**config.mk**
```make
export PLATFORM = asap7
export DESIGN_NAME = cpu_mem_arbiter
export DESIGN_NICKNAME = d
export VERILOG_FILES = /design/src/rtl/cpu_mem_arbiter.sv
export SDC_FILE = /design/constraint.sdc
export NUM_CORES = 1
export LEC_CHECK = 0
export BUFFER_PORTS_ARGS = -buffer_cell BUFx2_ASAP7_75t_R
export CAP_MARGIN = 25
export CORE_AREA = 0.8 0.8 10.1 10.3
export CORNER = TC
export DETAILED_ROUTE_END_ITERATION = 8
export DIE_AREA = 0 0 10.9 11.1
export PLACE_DENSITY = 0.82
export SETUP_SLACK_MARGIN = 30.0
export SYNTH_ARGS = -nofsm -noshare
export SYNTH_HDL_FRONTEND = slang
export SYNTH_SLANG_ARGS = --single-unit
```
**constraint.sdc**
```tcl
# times in ps, capacitances in fF
create_clock -name clk -period 730 [get_ports clk]
set_clock_uncertainty 20 [all_clocks]
set_input_delay 36.5 -clock clk [delete_from_list [all_inputs] [get_ports clk]]
set_output_delay 36.5 -clock clk [all_outputs]
set_load 0.5 [all_outputs]
```
**src/rtl/cpu_mem_arbiter.sv**
```systemverilog
// Two-master round-robin arbiter for the memory-access bus, with a per-grant watchdog.
// state | meaning: IDLE no owner, bus quiet | OWN0 CPU owns bus | OWN1 secondary master owns bus
module cpu_mem_arbiter #(
  parameter int   TIMEOUT_CYCLES = 256,
  parameter logic FIXED_PRIORITY = 1'b0
) (
  input  logic        clk,
  input  logic        rst_n,
  input  logic [31:0] m0_addr,
  input  logic [31:0] m0_data_out,
  input  logic [3:0]  m0_data_mask,
  input  logic        m0_rd_req,
  input  logic        m0_wr_req,
  output logic [31:0] m0_data_in,
  output logic        m0_done,
  output logic        m0_timeout,
  input  logic [31:0] m1_addr,
  input  logic [31:0] m1_data_out,
  input  logic [3:0]  m1_data_mask,
  input  logic        m1_rd_req,
  input  logic        m1_wr_req,
  output logic [31:0] m1_data_in,
  output logic        m1_done,
  output logic        m1_timeout,
  output logic [31:0] bus_addr,
  output logic [31:0] bus_data_out,
  output logic [3:0]  bus_data_mask,
  output logic        bus_rd_req,
  output logic        bus_wr_req,
  input  logic [31:0] bus_data_in,
  input  logic        bus_done,
  output logic [1:0]  grant
);

  localparam int WD_W = $clog2(TIMEOUT_CYCLES + 1);
  localparam logic [WD_W-1:0] WD_LAST = WD_W'(TIMEOUT_CYCLES - 1);

  localparam logic [1:0] IDLE = 2'd0;
  localparam logic [1:0] OWN0 = 2'd1;
  localparam logic [1:0] OWN1 = 2'd2;

  logic [1:0]      state, state_nxt;
  logic            last_owner, last_owner_nxt;
  logic [WD_W-1:0] wdog, wdog_nxt;
  logic            own0, own1, active, done_hit, timeout_hit, req0, req1;

  assign own0 = (state == OWN0);
  assign own1 = (state == OWN1);
  assign req0 = m0_rd_req | m0_wr_req;
  assign req1 = m1_rd_req | m1_wr_req;

  // A master asserting both read and write gets a read.
  always_comb begin
    bus_addr      = '0;
    bus_data_out  = '0;
    bus_data_mask = '0;
    bus_rd_req    = 1'b0;
    bus_wr_req    = 1'b0;
    if (own0) begin
      bus_addr      = m0_addr;
      bus_data_out  = m0_data_out;
      bus_data_mask = m0_data_mask;
      bus_rd_req    = m0_rd_req;
      bus_wr_req    = m0_wr_req & ~m0_rd_req;
    end else if (own1) begin
      bus_addr      = m1_addr;
      bus_data_out  = m1_data_out;
      bus_data_mask = m1_data_mask;
      bus_rd_req    = m1_rd_req;
      bus_wr_req    = m1_wr_req & ~m1_rd_req;
    end
  end

  assign active      = bus_rd_req | bus_wr_req;
  assign done_hit    = bus_done & active;
  assign timeout_hit = active & ~bus_done & (wdog == WD_LAST);

  assign m0_data_in = own0 ? bus_data_in : '0;
  assign m1_data_in = own1 ? bus_data_in : '0;
  assign m0_done    = own0 & done_hit;
  assign m1_done    = own1 & done_hit;
  assign m0_timeout = own0 & timeout_hit;
  assign m1_timeout = own1 & timeout_hit;
  assign grant      = {own1, own0};

  always_comb begin
    state_nxt      = state;
    last_owner_nxt = last_owner;
    wdog_nxt       = wdog;
    case (state)
      IDLE: begin
        wdog_nxt = '0;
        if (req0 && req1)
          state_nxt = (FIXED_PRIORITY || last_owner) ? OWN0 : OWN1;
        else if (req0)
          state_nxt = OWN0;
        else if (req1)
          state_nxt = OWN1;
      end
      OWN0, OWN1: begin
        // Done, timeout or an abandoned request all release the bus the same way.
        if (done_hit || timeout_hit || !active) begin
          state_nxt      = IDLE;
          last_owner_nxt = own1;
          wdog_nxt       = '0;
        end else begin
          wdog_nxt = wdog + WD_W'(1);
        end
      end
      default: state_nxt = IDLE;
    endcase
  end

  always_ff @(posedge clk or negedge rst_n) begin
    if (!rst_n) begin
      state      <= IDLE;
      last_owner <= 1'b1;
      wdog       <= '0;
    end else begin
      state      <= state_nxt;
      last_owner <= last_owner_nxt;
      wdog       <= wdog_nxt;
    end
  end

endmodule

```
==> results of run 1 <==
[synth_stat cells, drive strengths merged, types with 2 or more instances]
cell type / number / share of area
AND4: 5 / 0.019
AO22: 69 / 0.33
XOR2: 2 / 0.012
OR2: 6 / 0.022
OA211: 4 / 0.017
AND2: 6 / 0.023
INV: 8 / 0.013
OA21: 5 / 0.019
AO21: 3 / 0.0096
NAND2: 4 / 0.013
AND3: 69 / 0.22
DFFASRHQN: 12 / 0.17
BUF: 30 / 0.080
OR3: 2 / 0.0064
NOR2: 4 / 0.013
OR4: 3 / 0.011
AO32: 2 / 0.0085
[cell usage in the layout, fill, tap and decap left out, types with 3 or more instances in the layout]
| master | count |
|---|---|
| AO21x1 | 3 |
| AO22x1 | 69 |
| BUFx3 | 4 |
| INVx1 | 8 |
| TIEHIx1 | 12 |
| AND2x2 | 4 |
| AND3x2 | 4 |
| NOR2x1 | 4 |
| OA21x2 | 5 |
| AND3x1 | 65 |
| OA211x2 | 4 |
| OR2x2 | 5 |
| OR4x1 | 3 |
| DFFASRHQNx1 | 12 |
| NAND2x1 | 4 |
| BUFx2 | 319 |
| AND4x1 | 5 |
[worst max-delay path, delay by kind of cell (launching register included)]
kind | cells | cell delay [ps]
buffers and inverters | 3 | 97
AND/OR/NAND/NOR | 2 | 147
flip-flops | 1 | 64
[routing by layer]
| layer | wire length, µm | vias to the layer above |
|---|---|---|
| M7 | 0 | - |
| M2 | 449 | 1953 |
| M6 | 0 | 0 |
| M3 | 579 | 482 |
| M4 | 283 | 143 |
| M1 | - | 1524 |
| M5 | 113 | 0 |
[repair_timing]
item	4_1_cts	5_1_grt
setup buffers	0	0
hold buffers	2	0
endpoints found under the hold margin	12	0
[power breakdown]
group | total (mW) | internal [mW] | leakage [nW] | switching, mW
registers | 0.0206 | 0.0174 | 1.78 | 0.00326
clock network | 0.0101 | 0.00425 | 0.205 | 0.00584
logic | 0.228 | 0.124 | 42.5 | 0.104
[stage by stage]
step           power (mW)    util
3_3_place_gp       0.2455  0.5807
3_5_place_dp       0.2486  0.5807
4_1_cts            0.2590  0.5849
5_1_grt            0.2708  0.5849
2_1_floorplan      0.1528       -
6_report           0.2591  0.5849
[registers in the layout, indices dropped and copies added, names as in the netlist]
name / cells
wdog: 9
state: 2
last_owner: 1
[cell families after synthesis]
family,synth area share
buffers and inverters,0.09260
xor gates and xnor gates,0.01171
other,0.001597
AOI/OAI and AO/OA,0.3938
DFF,0.1660
and+or+nand+nor,0.3342
[area by class of cell]
type / count / area (µm²) / area share
tie cells: 12 / 0.5249 / 0.01022
inverters: 8 / 0.3499 / 0.006816
repair buffers: 320 / 23.39 / 0.4556
well taps: 70 / 2.041 / 0.03976
clock buffers: 3 / 0.2187 / 0.004260
flip-flops and latches: 12 / 4.549 / 0.08861
multi-input cells: 187 / 20.27 / 0.3948
[worst paths after layout]
kind / from / end / slack [ps] / depth (start not counted)
min in group clk: bus_done / wdog[1]$_DFFE_PN0P_ / 32 / 4
worst max-delay path: state[1]$_DFFE_PN0P_ / m1_timeout / 299 / 5
worst min-delay path: rst_n / wdog[6]$_DFFE_PN0P_ / 6 / 3
worst max register to register: state[1]$_DFFE_PN0P_ / wdog[3]$_DFFE_PN0P_ / 360 / 7
worst min register to register: last_owner$_DFFE_PN1P_ / last_owner$_DFFE_PN1P_ / 47 / 1
max in group asynchronous: rst_n / last_owner$_DFFE_PN1P_ / 645 / 3
==> results by group, run 1 <==
Final layout
  – Area growth syn-to-layout: 87.39%
  – Cell Count, Final, Fillers Out: 612
  – Fill count: 502
  – Layout Nets: roughly 720
  – Layout cell share with drive strength beyond 1: 0.6458
  – Design area: ~51 µm²
  – Number of diodes: 0

Placed design
  – Port Buffers: 314
  – DP Wirelength: approximately 1.2 mm
  – GP Congestion: 0.6159
  – Pre-CTS WS: about 360 ps
  – Placed Instance Area: 50.97 µm²
  – Placed cells: about 600

Pwr
  – Pleak: around 45 nW
  – PD cells: 5047 mW/mm²
  – Max VDD drop: between 1000 and 1500 µV

Floorplanning
  – Die width: between 10 and 15 µm
  – Total core area: roughly 88 µm²
  – Die Height: 11.10 µm
  – Initial Util: 0.3121
  – Ports: between 300 and 400
  – Die ar.: between 100 and 150 µm²
  – Rows: 35

Synth
  – Yosys reg bits: 12
  – Cells after synthesis: around 240
  – Dominant synthesized flop cell: DFFASRHQNx1
  – Syn Std Cell Area: between 20 and 30 µm²
  – Asr flop ratio synth: 1.000
  – Synth unique cells: 24
  – Sequential cell area fraction in the yosys report: 0.1660
  – Syn Area/Cell: 0.1151 µm²
  – Yosys warning total: 1

Global routing
  – GRT Total Usage: 0.1343
  – GRT M4 Usage: 0.1164
  – Largest net degree at the start of global routing: 73
  – M2 Usage GRT: 0.2561
  – First-pass GRT wire length: roughly 2.1 mm
  – GRT busiest layer: M2
  – GR Overflow Total: 0
  – Vias in the first global route: ~4,000
  – M3 Use GR: 0.2319

Worst setup path
  – Ordered list of cells on the worst path: BUFx3, INVx1, AND2x2, AND4x1, BUFx2
  – CP Class: flop to primary output
  – Critical path required time: approximately 670 ps
  – Crit path DAT: ~370 ps
  – CP Launch Type: flop
  – CP max-delay cell: AND2x2
  – CP endpoint kind: primary output
  – Worst-path maximum fanout: just over 70
  – Peak per-stage delay on the critical path: around 90 ps

CTS
  – Worst-skew pair later-pin latency: just under 40 ps
  – CTS tree: done
  – Clk root buf: BUFx2
  – Buffer levels on the longest clock path: 2
  – CTS Sinks: 12
  – Post-CTS sizing: 0
  – CTS Buf Count: 3
  – Clock transition at the registers of the reported paths: 21 ps
  – H-tree level count: 1

Route
  – First DRT Iteration DRCs: 85
  – Routed wire length: 1.426 mm
  – DR WL/cell: 2.330 µm
  – DRC viols: 0
  – DR vias/cell: between 6 and 7
  – Antenna-violating nets left: 0
  – Vias post-DR: between 4,000 and 5,000
  – Pre-Repair DR Iteration Count: 4

STA
  – Setup Viol. Count Final: 0
  – Max Fclk: approximately 2300 MHz
  – Setup TNS: 0 ps
  – Worst-Margin Slew: approximately 200 ps
  – RSZ-0062 raised after global routing: no
  – Slew Limit Fails: 0
  – Post-route worst setup slack: about 300 ps
  – Hold Worst Slack: roughly 5.7 ps
  – Final hold violations: 0
  – Final worst-path cycle share: 0.5905
  – Max_slew headroom: 0.3833
  – Min cycle time layout: ~430 ps

Job
  – Max cap viols: 0

Min path
  – Hold Crit Class: input pin to async pin

Status
  – Status: completed
No activity file was read; power rests on OpenSTA's default activity.
==> run 2, diff against run 1 <==
- clock period: 730 -> 430 ps (I/O delays scaled with it)
==> run 2 against run 1 <==
Against the previous run:
- non-clock buffer count increased by 2
- hold slack got worse by 1.1 ps
- sequential power increased by 85%
==> results by group, run 2 (synthesized netlist as in run 1, its figures left out) <==
Status
  – Status: completed

Worst setup path
  – CP endpoint kind: primary output
  – CP Class: flop to primary output
  – FF-to-FF path depth: 6 (-1)
  – Worst r2r src: state[0]$_DFFE_PN0P_
  – Crit path from: state[1]$_DFFE_PN0P_
  – Reg2reg end: wdog[5]$_DFFE_PN0P_
  – R2r setup slk: 78 ps (-282 ps)
  – Worst-path maximum fanout: 35 (-51%)
  – Crit path DAT: 339 ps (-35 ps)
  – Critical path required time: 389 ps (-285 ps)
  – CP Launch Type: flop

Final layout
  – Fill count: 485 (-3.4%)
  – Commonest cells after routing, fill and taps aside: BUFx2 (320), AO22x1 (69), AND3x1 (65)
  – Area growth syn-to-layout: 89.04%
  – Max reg flops: 9 (unchanged)
  – Number of diodes: 0 (unchanged)
  – Layout cell share with drive strength beyond 1: 0.6477 (+0.001950)
  – Layout Nets: 721 (+0.28%)
  – Biggest register: wdog
  – Largest regs: wdog: 9 flops, state: 2 flops, last_owner: 1 flops
  – Commonest non-fill, non-tap cell in the layout: BUFx2

Placed design
  – GP Congestion: 0.6119 (-0.65%)
  – Pre-CTS WS: 85.04 ps (-274.8 ps)
  – Port Buffers: 314 (unchanged)
  – DP Wirelength: 1.239 mm (+1.6%)

Floorplanning
  – Total core area: 87.77 µm² (unchanged)
  – Ports: 315 (unchanged)
  – Die ar.: 121.0 µm² (unchanged)
  – Initial Util: 0.3121 (unchanged)
  – Rows: 35 (unchanged)
  – Die width: 10.90 µm (unchanged)
  – Die Height: 11.10 µm (unchanged)

STA
  – Hold Worst Slack: 4.655 ps (-1.081 ps)
  – Final hold violations: 0 (unchanged)
  – Final worst-path cycle share: 0.8857
  – Max Fclk: about 2600 MHz
  – Setup Viol. Count Final: 0 (unchanged)
  – Worst-Margin Slew: 130.4 ps (-66.95 ps)
  – RSZ-0062 raised after global routing: no
  – Post-route worst setup slack: 49.14 ps (-249.8 ps)
  – Max_slew headroom: 0.5925 (+0.2092)
  – Slew Limit Fails: 0 (unchanged)
  – Setup TNS: 0 ps (unchanged)
  – Min cycle time layout: ~380 ps

CTS
  – H-tree level count: 1 (unchanged)
  – Worst-skew pair later-pin latency: 42 ps (+2 ps)
  – CTS Sinks: 12 (unchanged)
  – Buffer levels on the longest clock path: 2 (unchanged)
  – CTS Buf Count: 3 (unchanged)
  – Clk root buf: BUFx2
  – Post-CTS Setup Inserts: 0 (unchanged)
  – Clock transition at the registers of the reported paths: 23 ps (+2 ps)
  – CTS tree: done

Pwr
  – PD cells: 8684 mW/mm² (+72%)
  – Power share of the clock group: 0.058 (+0.019)
  – Total chip power: 0.4497 mW (+74%)
  – Sw Pwr: 0.1932 mW (+71%)
  – Pleak: 45.16 nW (+1.4%)
  – Combinational share of power: 0.857 (-0.024)
  – Max VDD drop: 2930 µV (+110%)
  – P_int: 0.2565 mW (+76%)
  – Sequential share of power: 0.085 (+0.005)
  – Sw Ratio: 0.4295 (-0.006727)

Route
  – Pre-Repair DR Iteration Count: 4 (unchanged)
  – DR vias/cell: 6.767 (+0.97%)
  – Antenna-violating nets left: 0 (unchanged)
  – First DRT Iteration DRCs: 120 (+41%)
  – Vias post-DR: 4,162 (+1.5%)
  – DRC viols: 0 (unchanged)
  – Wire length on M3: 600 µm (+3.6%)
  – Routed wl M4: 276 µm (-2.5%)
  – Post-route M2 wirelength: 438 µm (-2.4%)
  – Routed wire length: 1.435 mm (+0.63%)
  – DR WL/cell: 2.333 µm (+0.14%)

Global routing
  – GR Overflow Total: 0 (unchanged)
  – GRT Total Usage: 0.1343 (about the same)
  – First-pass GRT wire length: 2.055 mm (-1.2%)
  – Largest net degree at the start of global routing: 73 (unchanged)
  – Vias in the first global route: 4,026 (-0.49%)

Job
  – Max cap viols: 0 (unchanged)

Min path
  – Hold Crit Class: input pin to async pin
==> run 2: changes by cell type in the layout (fill, tap and decap cells not counted), sizes merged <==
| cell | before | now |
|---|---|---|
| BUF | 323 | 326 |
==> run 2: final cells by class <==
class,count,area [µm²],share of cell area
Sequential cell,12,4.549,0.08784
Tap cell,70,2.041,0.03941
Inverter,8,0.3499,0.006757
Multi-Input combinational cell,187,20.38,0.3936
Tie cell,12,0.5249,0.01014
Clock buffer,4,0.3937,0.007601
Timing Repair Buffer,322,23.55,0.4547
==> run 2: worst max-delay path: stages (launching register included) <==
cell         delay, ps
DFFASRHQNx1         96
INVx1               30
BUFx3               53
AND2x2              34
OA21x2              28
AND4x1              33
BUFx2               20
==> run 2: metrics by stage <==
| stage | utilization | cell area [µm²] | std cells |
|---|---|---|---|
| global placement | 0.5817 | 51.06 | 608 |
| finish | 0.5900 | 51.79 | 615 |
| global route | 0.5900 | 51.79 | 615 |
| CTS | 0.5887 | 51.67 | 615 |
| detailed placement | 0.5817 | 51.06 | 608 |
| floorplan | - | 27.88 | 249 |
==> run 2: how the worst max path moves through the flow <==
stage                                  end  slack [ps]  cells after the start
floorplan           last_owner$_DFFE_PN1P_         150                      5
global placement       wdog[5]$_DFFE_PN0P_          88                      6
detailed placement     wdog[5]$_DFFE_PN0P_          85                      6
CTS                           bus_addr[28]          36                      4
global route                    m1_timeout          37                      6
finish                          m1_timeout          49                      6
==> run 2: what timing repair did <==
action / CTS / global route
resized for setup: 0 / 2
hold buffers: 3 / 0
endpoints found under the setup margin: 0 / 67
hold endpoints to repair: 12 / 0
==> run 2: power by group through the flow <==
stage	clock, mW	sequential [mW]	combinational [mW]
2_1_floorplan	0	0.0364	0.223
5_1_grt	0.0278	0.0386	0.403
3_3_place_gp	0	0.0387	0.380
6_report	0.0262	0.0381	0.385
4_1_cts	0.0266	0.0381	0.384
3_5_place_dp	0	0.0388	0.383
==> run 2: layer usage <==
metal,vias up,GRT usage
M7,-,0
M2,2007,0.2510
M3,468,0.2378
M5,10,0.06196
M6,6,0.01159
M4,142,0.1088
M1,1529,-
==> run 3, diff against run 2 <==
- PLACE_DENSITY: 0.82 -> 0.92
- SKIP_LAST_GASP: unset -> 1
==> run 3 against run 2 <==
Against the previous run:
- critical path depth fell by 1
- maximum frequency is 3.8% lower
- global-route usage shrank 0.52 points
- design area shrank 0.28%
- critical endpoint is now bus_data_out[15]
- die area stayed put
- utilization is 0.17 points lower
- flip-flop and latch count unchanged
- final cell count did not move
- setup slack got worse by 15 ps
- via count fell by 0.26%
- total power down 1.9%
- clock power down 34%
==> results by group, run 3 (synthesized netlist as in run 1, its figures left out) <==
Worst setup path
  – Worst-path maximum fanout: 72 (+110%)
  – CP Launch Type: flop
  – Ordered list of cells on the worst path: BUFx3, AND2x2, BUFx3, AO22x1, BUFx2
  – Most common cell on crit path: BUFx3
  – CP max-delay cell: DFFASRHQNx1
  – CP endpoint kind: primary output
  – CP Class: flop to primary output
  – Peak per-stage delay on the critical path: 70 ps (-27 ps)
  – Crit path DAT: 354 ps (+15 ps)
  – Critical path required time: 389 ps (about the same)

CTS
  – H-tree level count: 1 (unchanged)
  – Worst-skew pair later-pin latency: 40 ps (-2 ps)
  – Clk root buf: BUFx2
  – Buffer levels on the longest clock path: 2 (unchanged)
  – CTS Sinks: 12 (unchanged)
  – CTS Buf Count: 3 (unchanged)
  – Clock transition at the registers of the reported paths: 22 ps (about the same)
  – Post-CTS Setup Inserts: 0 (unchanged)
  – CTS tree: done

Global routing
  – Largest net degree at the start of global routing: 73 (unchanged)
  – Vias in the first global route: 4,035 (+0.22%)
  – GRT Total Usage: 0.1291 (-0.005232)
  – First-pass GRT wire length: 2.042 mm (-0.63%)
  – GR Overflow Total: 0 (unchanged)

Floorplanning
  – Ports: 315 (unchanged)
  – Total core area: 87.77 µm² (unchanged)
  – Die width: 10.90 µm (unchanged)
  – Rows: 35 (unchanged)
  – Initial Util: 0.3121 (unchanged)
  – Die Height: 11.10 µm (unchanged)
  – Die ar.: 121.0 µm² (unchanged)

STA
  – Max Fclk: 2526 MHz (-3.8%)
  – Post-route worst setup slack: 34.18 ps (-14.97 ps)
  – Final hold violations: 0 (unchanged)
  – RSZ-0062 raised after global routing: no
  – Max_slew headroom: 0.4792 (-0.1133)
  – Min cycle time layout: 395.8 ps (+14.97 ps)
  – Setup Viol. Count Final: 0 (unchanged)
  – Slew Limit Fails: 0 (unchanged)
  – Hold Worst Slack: 6.139 ps (+1.484 ps)
  – Setup TNS: 0 ps (unchanged)
  – Final worst-path cycle share: 0.9205 (+0.03480)
  – Worst-Margin Slew: 166.7 ps (+36.26 ps)

Final layout
  – Commonest cells after routing, fill and taps aside: BUFx2 (320), AO22x1 (69), AND3x1 (65)
  – Largest regs: wdog: 9 flops, state: 2 flops, last_owner: 1 flops
  – Layout Nets: 722 (+0.14%)
  – Number of diodes: 0 (unchanged)
  – Layout cell share with drive strength beyond 1: 0.6477 (unchanged)
  – Area growth syn-to-layout: 88.50%
  – Design area: 51.64 µm² (-0.28%)
  – Biggest register: wdog
  – Cell Count, Final, Fillers Out: 615 (unchanged)
  – Commonest non-fill, non-tap cell in the layout: BUFx2
  – Fill count: 452 (-6.8%)
  – Max reg flops: 9 (unchanged)
  – Core Util, Final: 0.5884 (-0.001661)

Placed design
  – Placed Instance Area: 51.21 µm² (+0.29%)
  – Placed cells: 609 (+0.16%)
  – Port Buffers: 314 (unchanged)
  – DP Wirelength: 1.171 mm (-5.5%)
  – Pre-CTS WS: 101.9 ps (+16.89 ps)
  – GP Congestion: 0.6269 (+2.5%)

Route
  – Antenna-violating nets left: 0 (unchanged)
  – DRC viols: 0 (unchanged)
  – Routed wire length: 1.363 mm (-5.0%)
  – Vias post-DR: 4,151 (-0.26%)
  – First DRT Iteration DRCs: 60 (-50%)
  – DR WL/cell: 2.216 µm (-5.0%)
  – DR vias/cell: 6.750 (-0.26%)
  – Pre-Repair DR Iteration Count: 4 (unchanged)

Pwr
  – Max VDD drop: 3768 µV (+29%)
  – Total chip power: 0.4411 mW (-1.9%)
  – Pleak: 45.00 nW (-0.35%)
  – PD cells: 8542 mW/mm² (-1.6%)

Job
  – Max cap viols: 0 (unchanged)

Min path
  – Hold Crit Class: input pin to async pin

Status
  – Status: completed
-- run 3: cell types whose count changed in the layout (fill, tap and decap cells not counted) --
cell / before / now
AND2x4: 4 / 2
AND2x2: 2 / 4
BUFx8: 1 / 0
BUFx6f: 0 / 1
-- run 3: routing by layer --
layer | vias up | wire (µm) | track usage | share of wire
M7 | - | 0 | 0 | 0
M6 | 0 | 0 | 0 | 0
M5 | 0 | 123 | 0.06092 | 0.090
M4 | 136 | 271 | 0.09402 | 0.20
M3 | 505 | 564 | 0.2335 | 0.41
M2 | 1980 | 404 | 0.2497 | 0.30
M1 | 1530 | - | - | -
-- run 3: cell type report --
class,instances,area (µm²),area share
timing repair buffer,323,23.69,0.4588
clock buffer,3,0.2187,0.004235
multi-input combinational,187,20.27,0.3924
tie,12,0.5249,0.01016
tap,70,2.041,0.03953
inverter,8,0.3499,0.006776
sequential,12,4.549,0.08809
-- run 3: worst max-delay path: cells and delay by family, from the launching register on --
kind | cells | cell delay [ps]
buf+inv | 3 | 111
compound gates | 1 | 57
simple gates | 1 | 37
flops | 1 | 70
-- run 3: worst paths after layout --
kind / cells past startpoint / startpoint / slack [ps] / endpoint
max in group asynchronous: 4 / rst_n / 343 / last_owner$_DFFE_PN1P_
max reg2reg: 6 / state[1]$_DFFE_PN0P_ / 109 / wdog[4]$_DFFE_PN0P_
max: 5 / state[0]$_DFFE_PN0P_ / 34 / bus_data_out[15]
min in group clk: 4 / bus_done / 16 / wdog[1]$_DFFE_PN0P_
min reg2reg: 1 / last_owner$_DFFE_PN1P_ / 47 / last_owner$_DFFE_PN1P_
min: 4 / rst_n / 6 / wdog[0]$_DFFE_PN0P_
-- run 3: what timing repair did --
action	in CTS	in global routing
gates resized for setup	0	0
hold buffers	3	0
endpoints found under the hold margin	12	0
-- run 3: report_power, final --
| group | total, mW | leakage [nW] | switching [mW] | internal [mW] |
|---|---|---|---|---|
| clock | 0.0174 | 0.205 | 0.0102 | 0.00722 |
| sequential | 0.0371 | 1.78 | 0.00764 | 0.0295 |
| combinational | 0.387 | 43.0 | 0.174 | 0.213 |
